--- config.mk ---
export PLATFORM = ihp-sg13g2
export DESIGN_NAME = blur_frame_ctrl
export DESIGN_NICKNAME = d
export VERILOG_FILES = /design/src/rtl/blur_frame_ctrl.sv
export SDC_FILE = /design/constraint.sdc
export NUM_CORES = 1
export LEC_CHECK = 0
export ABC_CLOCK_PERIOD_IN_PS = 1620
export BUFFER_PORTS_ARGS = -buffer_cell sg13g2_buf_2
export CAP_MARGIN = 10
export CORE_MARGIN = 18
export CORE_UTILIZATION = 52
export DETAILED_ROUTE_END_ITERATION = 16
export PLACE_DENSITY = 0.77
export RECOVER_POWER = 50
export SYNTH_ARGS = -nofsm -noshare
export SYNTH_HDL_FRONTEND = slang
export SYNTH_SLANG_ARGS = --single-unit
--- constraint.sdc ---
create_clock -name clk -period 1.62 [get_ports clk]
set_input_delay 0.324 -clock clk [delete_from_list [all_inputs] [get_ports clk]]
set_output_delay 0.324 -clock clk [all_outputs]
set_load 0.005 [all_outputs]
--- src/rtl/blur_frame_ctrl.sv ---
// blur_frame_ctrl: sequences one frame through the 3x3 blur core, flushing its line
// buffers with padding and forwarding exactly IMG_W*IMG_H blurred pixels downstream.
module blur_frame_ctrl #(
  parameter int          IMG_W    = 64,
  parameter int          IMG_H    = 64,
  parameter logic [7:0]  PAD_VAL  = 8'h00,
  parameter int          DRAIN_TO = 1024
) (
  input  logic       clk,
  input  logic       rst,
  input  logic       start,
  input  logic       abort,
  input  logic [7:0] s_pixel,
  input  logic       s_valid,
  output logic       s_ready,
  output logic [7:0] blur_pixel,
  output logic       blur_vld,
  input  logic [7:0] blur_out,
  input  logic       blur_vld_out,
  output logic [7:0] m_pixel,
  output logic       m_valid,
  output logic       m_last,
  output logic       busy,
  output logic       done,
  output logic       frame_err
);
  localparam int N         = IMG_W * IMG_H;
  localparam int FLUSH_LEN = IMG_W + 1;
  localparam int CW        = $clog2(IMG_W);
  localparam int RW        = $clog2(IMG_H);
  localparam int FW        = $clog2(FLUSH_LEN + 1);
  localparam int OW        = $clog2(N + 1);
  localparam int DW        = $clog2(DRAIN_TO + 1);
  typedef enum logic [2:0] {IDLE, FEED, FLUSH, DRAIN, DONE} state_t;
  state_t        state_q;
  logic [CW-1:0] col_q;
  logic [RW-1:0] row_q;
  logic [FW-1:0] flush_q;
  logic [OW-1:0] out_cnt_q;
  logic [DW-1:0] drain_q;
  logic [7:0]    blur_pixel_q, m_pixel_q;
  logic          blur_vld_q, m_valid_q, m_last_q, done_q, frame_err_q;
  logic          hs, fwd, last_col, last_row;
  assign s_ready    = state_q == FEED;
  assign busy       = state_q != IDLE;
  assign blur_pixel = blur_pixel_q;
  assign blur_vld   = blur_vld_q;
  assign m_pixel    = m_pixel_q;
  assign m_valid    = m_valid_q;
  assign m_last     = m_last_q;
  assign done       = done_q;
  assign frame_err  = frame_err_q;
  assign hs         = s_valid && s_ready;
  assign last_col   = col_q == CW'(IMG_W - 1);
  assign last_row   = row_q == RW'(IMG_H - 1);
  // core outputs past the frame's N pixels, or while idle, are dropped
  assign fwd        = blur_vld_out && !abort && state_q != IDLE && out_cnt_q != OW'(N);
  always_ff @(posedge clk or posedge rst) begin
    if (rst) begin
      state_q      <= IDLE;
      col_q        <= '0;
      row_q        <= '0;
      flush_q      <= '0;
      out_cnt_q    <= '0;
      drain_q      <= '0;
      blur_pixel_q <= '0;
      blur_vld_q   <= 1'b0;
      m_pixel_q    <= '0;
      m_valid_q    <= 1'b0;
      m_last_q     <= 1'b0;
      done_q       <= 1'b0;
      frame_err_q  <= 1'b0;
    end else begin
      done_q     <= 1'b0;
      blur_vld_q <= 1'b0;
      m_valid_q  <= fwd;
      m_last_q   <= fwd && out_cnt_q == OW'(N - 1);
      if (fwd) begin
        m_pixel_q <= blur_out;
        out_cnt_q <= out_cnt_q + 1'b1;
      end
      if (abort) state_q <= IDLE;
      else case (state_q)
        IDLE: if (start) begin
          state_q     <= FEED;
          col_q       <= '0;
          row_q       <= '0;
          flush_q     <= '0;
          out_cnt_q   <= '0;
          drain_q     <= '0;
          frame_err_q <= 1'b0;
        end
        FEED: if (hs) begin
          blur_pixel_q <= s_pixel;
          blur_vld_q   <= 1'b1;
          col_q        <= last_col ? '0 : col_q + 1'b1;
          if (last_col && last_row) state_q <= FLUSH;
          else if (last_col) row_q <= row_q + 1'b1;
        end
        FLUSH: begin
          blur_pixel_q <= PAD_VAL;
          blur_vld_q   <= 1'b1;
          if (flush_q == FW'(FLUSH_LEN - 1)) state_q <= DRAIN;
          else flush_q <= flush_q + 1'b1;
        end
        DRAIN: begin
          if (out_cnt_q == OW'(N)) begin
            state_q <= DONE;
            done_q  <= 1'b1;
          end else if (drain_q == DW'(DRAIN_TO - 1)) begin
            state_q     <= DONE;
            done_q      <= 1'b1;
            frame_err_q <= 1'b1;
          end else drain_q <= drain_q + 1'b1;
        end
        default: state_q <= IDLE;
      endcase
    end
  end
endmodule

# After elaboration in Yosys (flattened, before gate mapping)
# Index checks and enable logic that the tools add are counted.
# word_totals
word_cells	102
ramBits	0
in_bits	22
out_inout_bits	23
mem_bits_ro	0
latch_bits	0
mem_count	0
ff_bits	67
# classes
n_mul	0
reduce_logical	20
n_mux	40
magnitude_cmp	0
addsub	5
eq_ne	23
n_div	0
bitwise_logic	1
shifts	0
# op_table
operator	n
two-way mux 13 bit	4
two-way mux 6 bit	6
two-way mux 11 bit	3
one-hot mux 6 bit (2 select lines)	2
one-hot mux 11 bit (2 select lines)	1
two-way mux 3 bit	7
one-hot mux 8 bit (2 select lines)	1
AND reduction 5 bit	3
two-way mux 7 bit	2
one-hot mux 7 bit (2 select lines)	1
adder 13 x 1 -> 13 bit (second input constant)	1
== test 13 x 12 -> 1 bit (second input constant)	1
== test 13 bit (second input constant)	1
inequality test 13 bit (second input constant)	1
adder 6 x 1 -> 6 bit (second input constant)	2
== test 6 bit (second input constant)	2
inequality test 2 bit (second input constant)	6
one-hot mux 3 bit (4 select lines)	1
adder 11 x 1 -> 11 bit (second input constant)	1
== test 11 x 10 -> 1 bit (second input constant)	1
two-way mux 1 bit	9
two-way mux 8 bit	1
AND reduction 4 bit	2
nonzero test 2 bit	4
16 further kinds	26

# Logic depth before layout (Yosys ltp)
# Gate-level depths: netlist of run 1.
# depth
ltp_word	8
mapped_depth	8
depth_no_buf	6

# Worst setup path after synthesis of run 1
# Ideal clock, no wire load.
# synth_timing
path_kind	flip-flop to flip-flop
from	reg col_q[0]
to	reg row_q[2]
required_ns	1.502
arrival_time_ns	1.160
n_path_buf	1
setup_ns	0.118
setup_slack_ns	0.342
stages_incl_launch_ff	7
period_less_slack_ns	1.278
path_cell_list	dfrbpq_1 and4_1 buf_8 nand3_1 a221oi_1 nand3_1 mux2_1
# synth_between
elab_chain_cells	4
# synth_lines
element	line_no	text
from (decl)	36	logic [CW-1:0] col_q;
from (signal assigned)	96	col_q <= last_col ? '0 : col_q + 1'b1;
== test 6 bit (*)	54	assign last_col = col_q == CW'(IMG_W - 1);
logical AND 1 bit	97	if (last_col && last_row) state_q <= FLUSH;
inequality test 2 bit (no line)	n/a	
AND reduction 6 bit (no line) (*)	n/a	
to (signal assigned)	98	else if (last_col) row_q <= row_q + 1'b1;
to (decl)	37	logic [RW-1:0] row_q;
# Every way passes the cells marked *; elsewhere a longest branch is shown, timed or not.
# A chain may end at the register's enable or synchronous reset.

# Final worst setup path of run 1
# layout_timing
from	reg state_q[0]
to	out s_ready
# layout_between
elab_chain_cells	1
# layout_lines
element	line_no	text
from (decl)	35	state_t state_q;
from (signal assigned)	60	state_q <= IDLE;
from (signal assigned)	82	if (abort) state_q <= IDLE;
from (signal assigned)	85	state_q <= FEED;
== test 3 x 1 -> 1 bit	44	assign s_ready = state_q == FEED;
to (decl)	15	output logic s_ready,
# Every way passes these cells.

==> flow_summary.json, run 1 <==
{
  "cp.arrival_ns": 1.18,
  "cp_slowest_stage_delay_ns": 0.26,
  "comb_power_share_pct": 8.5,
  "p_seq_share_pct": 61.3,
  "clock_latency_ns": 0.34,
  "slew_violations": 0,
  "dpl.hpwl_mm": 7.88,
  "dr.first_iter.drc_count": 162,
  "synthDominantCellAreaShare_pct": 53.0,
  "end_kind": "output pin",
  "antenna_found_initial": 0,
  "slowest_stage": "dfrbpq_1",
  "clock_sinks": 67,
  "hold_buffers": 0,
  "die_area_um2": 21100,
  "first_pass_iters": 4,
  "area_growth_pct": 15.3,
  "min_period_ns": 1.50,
  "switching_power_mw": 0.714,
  "die_x_um": 145,
  "ant_nets": 0,
  "startpoint_type": "register",
  "wl_per_cell_um": 23.1,
  "grt_usage_pct": 7.12,
  "core_um2": 11500,
  "clkTransAtPathRegs_ns": 0.03,
  "finalHoldViolCount": 0,
  "setup_violations": 0,
  "start_util_pct": 54.0,
  "ys_warn_count": 1,
  "violations": "fanout limit",
  "vias": 2790,
  "power_frac_clock_pct": 30.2,
  "cts_buffers": 17,
  "crit_required_ns": 1.30,
  "tritoncts": "built",
  "syn_inst": 361,
  "synthMostInstantiatedCell": "dfrbpq_1",
  "crit_type": "reg2out",
  "period_share_pct": 92.9,
  "path_common_cell": "buf_2",
  "critical_path.max_fanout": 8,
  "htree_levels": 4,
  "rsz0062_at_grt": "no",
  "yosysSeqAreaShare_pct": 53.0,
  "synth.distinct_cells": 31,
  "irDropWorstVdd_v": 0.00421,
  "cap_violations": 0,
  "avgSynthCellArea_um2": 17.2,
  "synth_top_cells_by_count": "dfrbpq_1 (67), nor2_1 (40), o21ai_1 (35), nand2_1 (26), inv_1 (23)",
  "power_mw": 4.14,
  "rows": 28,
  "tap_cells": 0,
  "intPower_mw": 3.42,
  "insertedDiodeCount": 0,
  "fin_skew_ns": 0.00588,
  "slew_headroom_pct": 86.6,
  "worst-slew-pin-transition_ns": 0.335,
  "die_height_um": 145,
  "power_leakage_nw": 309,
  "synth-seq-cells": 67,
  "synth_area_um2": 6200,
  "drv_fanout": 1,
  "nets": 464,
  "wirelength_mm": 10.4,
  "fmax_ghz": 0.665,
  "gp_congestion": 0.485,
  "syn_nets": 383,
  "grt_max_degree": 17,
  "port_buffers": 44,
  "hold_path.class": "in2reg",
  "io_pins": 45,
  "grt.overflow.total": 0,
  "status": "complete, but fails checks",
  "grt_pass1_vias": 2737,
  "clock_path_buffers": 2,
  "ys_top_cells_by_area": "dfrbpq_1 (53%), mux2_1 (5.6%), o21ai_1 (5.1%)",
  "synth_area_leader_cell": "dfrbpq_1",
  "tns_ns": 0,
  "final_layout_size_suffix_gt1_share_pct": 13.0,
  "switching_share_pct": 17.3,
  "power_density_nw_per_um2": 579,
  "cts_root_buffer": "buf_4",
  "post-route-drc-count": 0,
  "whs_ns": 0.181,
  "synth_ff_type": "dfrbpq_1",
  "path_cells": "nor2b_1 > nand2b_2 > inv_1 > buf_2 > buf_2",
  "vias_per_cell": 6.16,
  "grt_pass1_wl_mm": 17.1
}
## cells by family after synthesis
logic type                count (synthesis)  share of synthesized area, %
muxes                                    20                          5.89
DFF                                      67                          53.0
xor gates and xnor gates                 12                          2.81
and+or+nand+nor                         163                          24.0
buffers and inverters                    36                          4.36
AOI/OAI and AO/OA                        63                          10.0
## state kept, by name (all words and copies together) (netlist names), 3 cells and up
signal      count
drain_q        11
blur_pixel      8
flush_q         7
m_pixel         8
out_cnt_q      13
col_q           6
state_q         3
row_q           6
## path summary, 6_finish.rpt
| check | end | slack (ns) | cells after the start | startpoint |
|---|---|---|---|---|
| max reg2reg | out_cnt_q[4] | 0.21 | 7 | state_q[1] |
| min | m_pixel[3] | 0.18 | 2 | blur_out[3] |
| max in group asynchronous | blur_pixel[1] | 0.73 | 4 | rst |
| max | s_ready | 0.12 | 5 | state_q[0] |
| min in group asynchronous | out_cnt_q[12] | 0.36 | 2 | rst |
| min reg2reg | drain_q[10] | 0.28 | 2 | drain_q[10] |
## worst max-delay path, delay by kind of cell (launching register included)
kind,cells,cell delay (ns)
buffers and inverters,3,0.29
flip-flops,1,0.26
AND/OR/NAND/NOR,2,0.29
## final cells by class
class	count	area (um^2)
repair buffers	75	628
flip-flops and latches	67	3280
clock inverters	13	70.8
fillers	599	4340
clock buffers	17	392
multi-input cells	258	2640
inverters	23	125
## routing by layer
metal | GRT usage [%] | vias to the layer above | share of wire (%) | routed length, um
Metal1 | - | 1482 | - | -
Metal5 | 0 | - | 0 | 0
Metal3 | 10.3 | 50 | 40 | 4210
Metal4 | 0.0436 | 0 | 1.8 | 189
Metal2 | 19.3 | 1258 | 58 | 6050
## cell usage in the layout, fill, tap and decap left out
cell type	instances
dfrbpq_1	67
nor2_1	40
buf_2	37
buf_1	37
inv_1	36
o21ai_1	35
nand2_1	26
mux2_1	19
nand3_1	18
buf_8	17
and2_1	14
a21oi_1	13
nor3_1	10
nand4_1	10
nand2b_1	9
nor2b_1	7
and3_1	7
a22oi_1	7
and4_1	6
xnor2_1	6
xor2_1	6
or2_1	5
a221oi_1	4
nand3b_1	4
a21o_1	4
nor4_1	3
nor3_2	1
nand2b_2	1
nor4_2	1
or3_1	1
mux2_2	1
buf_4	1
## stage by stage
| step | instance area (um^2) | setup WS [ns] | util, % | instances |
|---|---|---|---|---|
| 2_1_floorplan | 6200 | 0.342 | - | 361 |
| 3_3_place_gp | 6700 | 0.291 | 58.4 | 423 |
| 3_5_place_dp | 6700 | 0.236 | 58.4 | 423 |
| 4_1_cts | 7160 | 0.0569 | 62.4 | 453 |
| 5_1_grt | 7140 | 0.000149 | 62.2 | 453 |
| 6_report | 7140 | 0.116 | 62.2 | 453 |
## power groups by stage
stage          Clock, mW  Sequential, mW  Combinational (mW)
2_1_floorplan          0            2.55               0.192
3_3_place_gp           0            2.55               0.355
3_5_place_dp           0            2.56               0.364
4_1_cts             1.27            2.54               0.368
5_1_grt             1.34            2.55               0.389
6_report            1.25            2.54               0.352
## repair_timing
action / in CTS / in global routing
gates resized for setup: 0 / 1
endpoints found under the setup margin: 0 / 1
setup buffers: 0 / 0
(Power assumes the default switching activity.)
==> run 2: changes to the inputs <==
- PLACE_DENSITY: 0.77 -> not set
- PLACE_DENSITY_LB_ADDON: not set -> 0.3
==> flow_summary.json, run 2 (synthesized netlist as in run 1, its figures left out) <==
{
  "status": "complete, but fails checks",
  "violations": "fanout limit",
  "power_mw": 4.13,
  "worst-slew-pin-transition_ns": 0.317,
  "tap_cells": 0,
  "insertedDiodeCount": 0,
  "die_area_um2": 21100,
  "power_leakage_nw": 305,
  "clock_latency_ns": 0.33,
  "cts_root_buffer": "buf_4",
  "drv_fanout": 1,
  "rsz0062_at_grt": "no",
  "post-route-util_pct": 62.1,
  "critical_path.max_fanout": 7,
  "port_buffers": 44,
  "setup_violations": 0,
  "grt_max_degree": 17,
  "cap_violations": 0,
  "cp.arrival_ns": 1.11,
  "core_um2": 11500,
  "wl_per_cell_um": 23.1,
  "vias_per_cell": 6.15,
  "first_pass_iters": 4,
  "routed-wl-metal4_um": 161,
  "grt.overflow.total": 0,
  "ff2ff_path_depth": 5,
  "crit_path_end": "s_ready",
  "crit_start": "state_q[1]",
  "irDropWorstVdd_v": 0.00420,
  "die_height_um": 145,
  "r2r_start": "out_cnt_q[3]",
  "fmax_ghz": 0.696,
  "rows": 28,
  "tritoncts": "built",
  "grt_pass1_vias": 2818,
  "post-cts-setup-buffers": 0,
  "crit_type": "reg2out",
  "slew_violations": 0,
  "r2r-end": "m_pixel[7]",
  "gp_congestion": 0.498,
  "reg2reg_slack_ns": 0.29,
  "htree_levels": 4,
  "final_layout_size_suffix_gt1_share_pct": 12.1,
  "crit_required_ns": 1.30,
  "end_kind": "output pin",
  "min_path_cells": 2,
  "io_pins": 45,
  "period_share_pct": 88.7,
  "die_x_um": 145,
  "dr.first_iter.drc_count": 215,
  "min_period_ns": 1.44,
  "vias": 2791,
  "ant_nets": 0,
  "clock_path_buffers": 2,
  "grt_pass1_wl_mm": 17.3,
  "cts_resized": 0,
  "start_util_pct": 54.0,
  "final_cell_mix": "dfrbpq_1 (67), buf_1 (42), nor2_1 (40)",
  "reg_top3": "out_cnt_q x13, drain_q x11",
  "power_density_nw_per_um2": 580,
  "clkTransAtPathRegs_ns": 0.03,
  "area_growth_pct": 15.0,
  "post-route-drc-count": 0,
  "metal2_length_mm": 6.08,
  "fin_skew_ns": 0.00390,
  "metal3_length_mm": 4.24,
  "slew_headroom_pct": 87.4,
  "startpoint_type": "register",
  "grt_usage_pct": 7.15,
  "hold_path.class": "in2reg",
  "top_register": "out_cnt_q",
  "hold_buffers": 0,
  "antenna_found_initial": 0,
  "holdCritStartpoint": "abort",
  "nets": 465,
  "dpl.hpwl_mm": 7.92,
  "final_common_cell": "dfrbpq_1",
  "largest_reg_flops": 13,
  "tns_ns": 0,
  "wirelength_mm": 10.5,
  "finalHoldViolCount": 0,
  "cts_buffers": 17,
  "clock_sinks": 67
}
run 2: layer usage:
| metal | GRT usage [%] | vias up | part of all wire (%) |
|---|---|---|---|
| Metal4 | 0.0872 | 0 | 1.5 |
| Metal5 | 0 | - | 0 |
| Metal2 | 19.4 | 1267 | 58 |
| Metal1 | - | 1482 | - |
| Metal3 | 10.3 | 42 | 40 |
run 2: per-stage QoR:
step	setup WS [ns]	instances	area, um^2	hold WS (ns)
after floorplan	0.342	361	6200	0.251
after global placement	0.319	424	6680	0.273
after detailed placement	0.222	424	6680	0.271
after CTS	0.166	454	7150	0.145
after global routing	0.0674	454	7130	0.141
final	0.184	454	7130	0.157
run 2: report_power, final:
part | switching (mW) | internal, mW | total, mW
Combinational | 0.166 | 0.186 | 0.351
Clock | 0.477 | 0.768 | 1.25
Sequential | 0.0700 | 2.46 | 2.53
Total | 0.713 | 3.42 | 4.13
run 2: worst max-delay path: stages, from the launching register on:
cell	delay, ns
dfrbpq_1	0.23
buf_1	0.11
nor2b_1	0.08
nand2b_2	0.06
inv_1	0.05
buf_1	0.14
buf_2	0.11
run 2: layout make-up:
cell class	count	area (um^2)
fill	612	4350
inverter	23	125
multi-input combinational	258	2640
clock inverter	13	70.8
clock buffer	17	392
sequential	67	3280
timing repair buffer	76	613
run 2: how the worst min path moves through the flow:
stage / endpoint / slack, ns
floorplan: m_last / 0.25
global placement: m_last / 0.27
detailed placement: drain_q[10] / 0.27
CTS: blur_vld / 0.14
global route: blur_vld / 0.14
finish: blur_vld / 0.16
==> run 3: changes to the inputs <==
- REMOVE_ABC_BUFFERS: not set -> 1
==> flow_summary.json, run 3 (synthesized netlist as in run 1, its figures left out) <==
{
  "area_growth_pct": 15.5,
  "grt_max_degree": 17,
  "setup_violations": 0,
  "path_cells": "buf_1 > nor2b_1 > nand2b_2 > inv_1 > buf_1 > buf_2",
  "min_path_cells": 2,
  "worst-slew-pin-transition_ns": 0.517,
  "cp_top_family": "buffers and inverters",
  "min_period_ns": 1.45,
  "stdcell_count": 456,
  "power_density_nw_per_um2": 575,
  "end_kind": "output pin",
  "die_height_um": 145,
  "reg2reg_slack_ns": 0.18,
  "crit_type": "reg2out",
  "worst-path-stages": 6,
  "hold_path.class": "in2reg",
  "grt.overflow.total": 0,
  "comb_power_share_pct": 8.4,
  "ff2ff_path_depth": 5,
  "slowest_stage": "dfrbpq_1",
  "final_cell_mix": "dfrbpq_1 (67), buf_1 (43), nor2_1 (40)",
  "grt_pass1_wl_mm": 16.5,
  "port_buffers": 44,
  "post-route-util_pct": 62.3,
  "power_frac_clock_pct": 30.0,
  "dr.first_iter.drc_count": 188,
  "power_leakage_nw": 307,
  "post-route-drc-count": 0,
  "finalHoldViolCount": 0,
  "cts_root_buffer": "buf_4",
  "largest_reg_flops": 13,
  "cts_resized": 0,
  "wirelength_mm": 9.96,
  "cp.arrival_ns": 1.13,
  "critical_path.max_fanout": 7,
  "nets": 467,
  "htree_levels": 4,
  "startpoint_type": "register",
  "vias": 2799,
  "status": "complete, but fails checks",
  "fmax_ghz": 0.688,
  "rsz0062_at_grt": "no",
  "metal3_length_mm": 4.23,
  "dpl.hpwl_mm": 7.68,
  "clock_latency_ns": 0.33,
  "tns_ns": 0,
  "wl_per_cell_um": 21.8,
  "grt_usage_pct": 6.76,
  "intPower_mw": 3.42,
  "reg_top3": "out_cnt_q x13, drain_q x11",
  "path_buf_inv": 4,
  "grt_pass1_vias": 2811,
  "tritoncts": "built",
  "post-cts-setup-buffers": 0,
  "register_area_um2": 3280,
  "path_common_cell": "buf_1",
  "fillers": 602,
  "switching_share_pct": 16.9,
  "top_register": "out_cnt_q",
  "insertedDiodeCount": 0,
  "highest_layer": "Metal4",
  "cp_slowest_stage_delay_ns": 0.22,
  "clkTransAtPathRegs_ns": 0.03,
  "clock_sinks": 67,
  "period_share_pct": 89.7,
  "core_um2": 11500,
  "die_x_um": 145,
  "violations": "fanout limit",
  "hold_buffers": 0,
  "final_layout_size_suffix_gt1_share_pct": 12.3,
  "routed-wl-metal4_um": 181,
  "vias_per_cell": 6.14,
  "rows": 28,
  "first_pass_iters": 4,
  "slew_violations": 0,
  "cap_violations": 0,
  "gp_congestion": 0.478,
  "crit_required_ns": 1.30,
  "antenna_found_initial": 0,
  "switching_power_mw": 0.694,
  "start_util_pct": 54.0,
  "cts_buffers": 17,
  "clock_path_buffers": 2,
  "ant_nets": 0,
  "final_common_cell": "dfrbpq_1",
  "multi_input_area_um2": 2640,
  "metal2_length_mm": 5.55,
  "drv_fanout": 1,
  "irDropWorstVdd_v": 0.00706,
  "p_seq_share_pct": 61.6,
  "place_inst": 426,
  "fin_skew_ns": 0.00767,
  "tap_cells": 0,
  "slew_headroom_pct": 79.4,
  "io_pins": 45,
  "die_area_um2": 21100
}
[run 3: cell count changes in the layout (fill, tap and decap cells not counted), sizes merged]
cell,before,now
buf,93,95
[run 3: power groups by stage]
stage	Combinational [mW]	Clock, mW	Sequential (mW)
after CTS	0.365	1.26	2.54
after global placement	0.356	0	2.56
final	0.344	1.24	2.53
after global routing	0.384	1.33	2.55
after detailed placement	0.362	0	2.56
after floorplan	0.182	0	2.55
[run 3: path summary, 6_finish.rpt]
path                               startpoint          end
worst max register to register  out_cnt_q[10]   m_pixel[7]
worst min register to register    drain_q[10]  drain_q[10]
worst max-delay path               state_q[1]      s_ready
min in group asynchronous                 rst     row_q[2]
worst min-delay path              blur_out[5]   m_pixel[5]
max in group asynchronous                 rst     row_q[3]
[run 3: layer usage]
layer	global-route usage (%)	up-vias
Metal1	-	1486
Metal2	17.5	1260
Metal3	10.4	53
Metal4	0	0
Metal5	0	-
[run 3: worst register-to-register path, stage delays in order, from the launching register on]
cell and delay (ns):
dfrbpq_1 0.21, nor4_1 0.21, nand2_1 0.12, o21ai_1 0.35
buf_1 0.24, mux2_1 0.19
[run 3: cell type report]
cell class	count	area share (%)
timing repair buffer	78	9.00
clock inverter	13	0.989
clock buffer	17	5.48
sequential	67	45.9
inverter	23	1.75
multi-input combinational	258	36.9
[run 3: per-stage QoR]
stage	power, mW	area [um^2]	setup WS, ns	hold slack (ns)
CTS	4.16	7190	0.140	0.164
global placement	2.91	6730	0.259	0.268
detailed placement	2.92	6730	0.215	0.272
global route	4.26	7160	0.0363	0.143
floorplan	2.73	6050	-0.0828	0.251
finish	4.11	7160	0.166	0.182
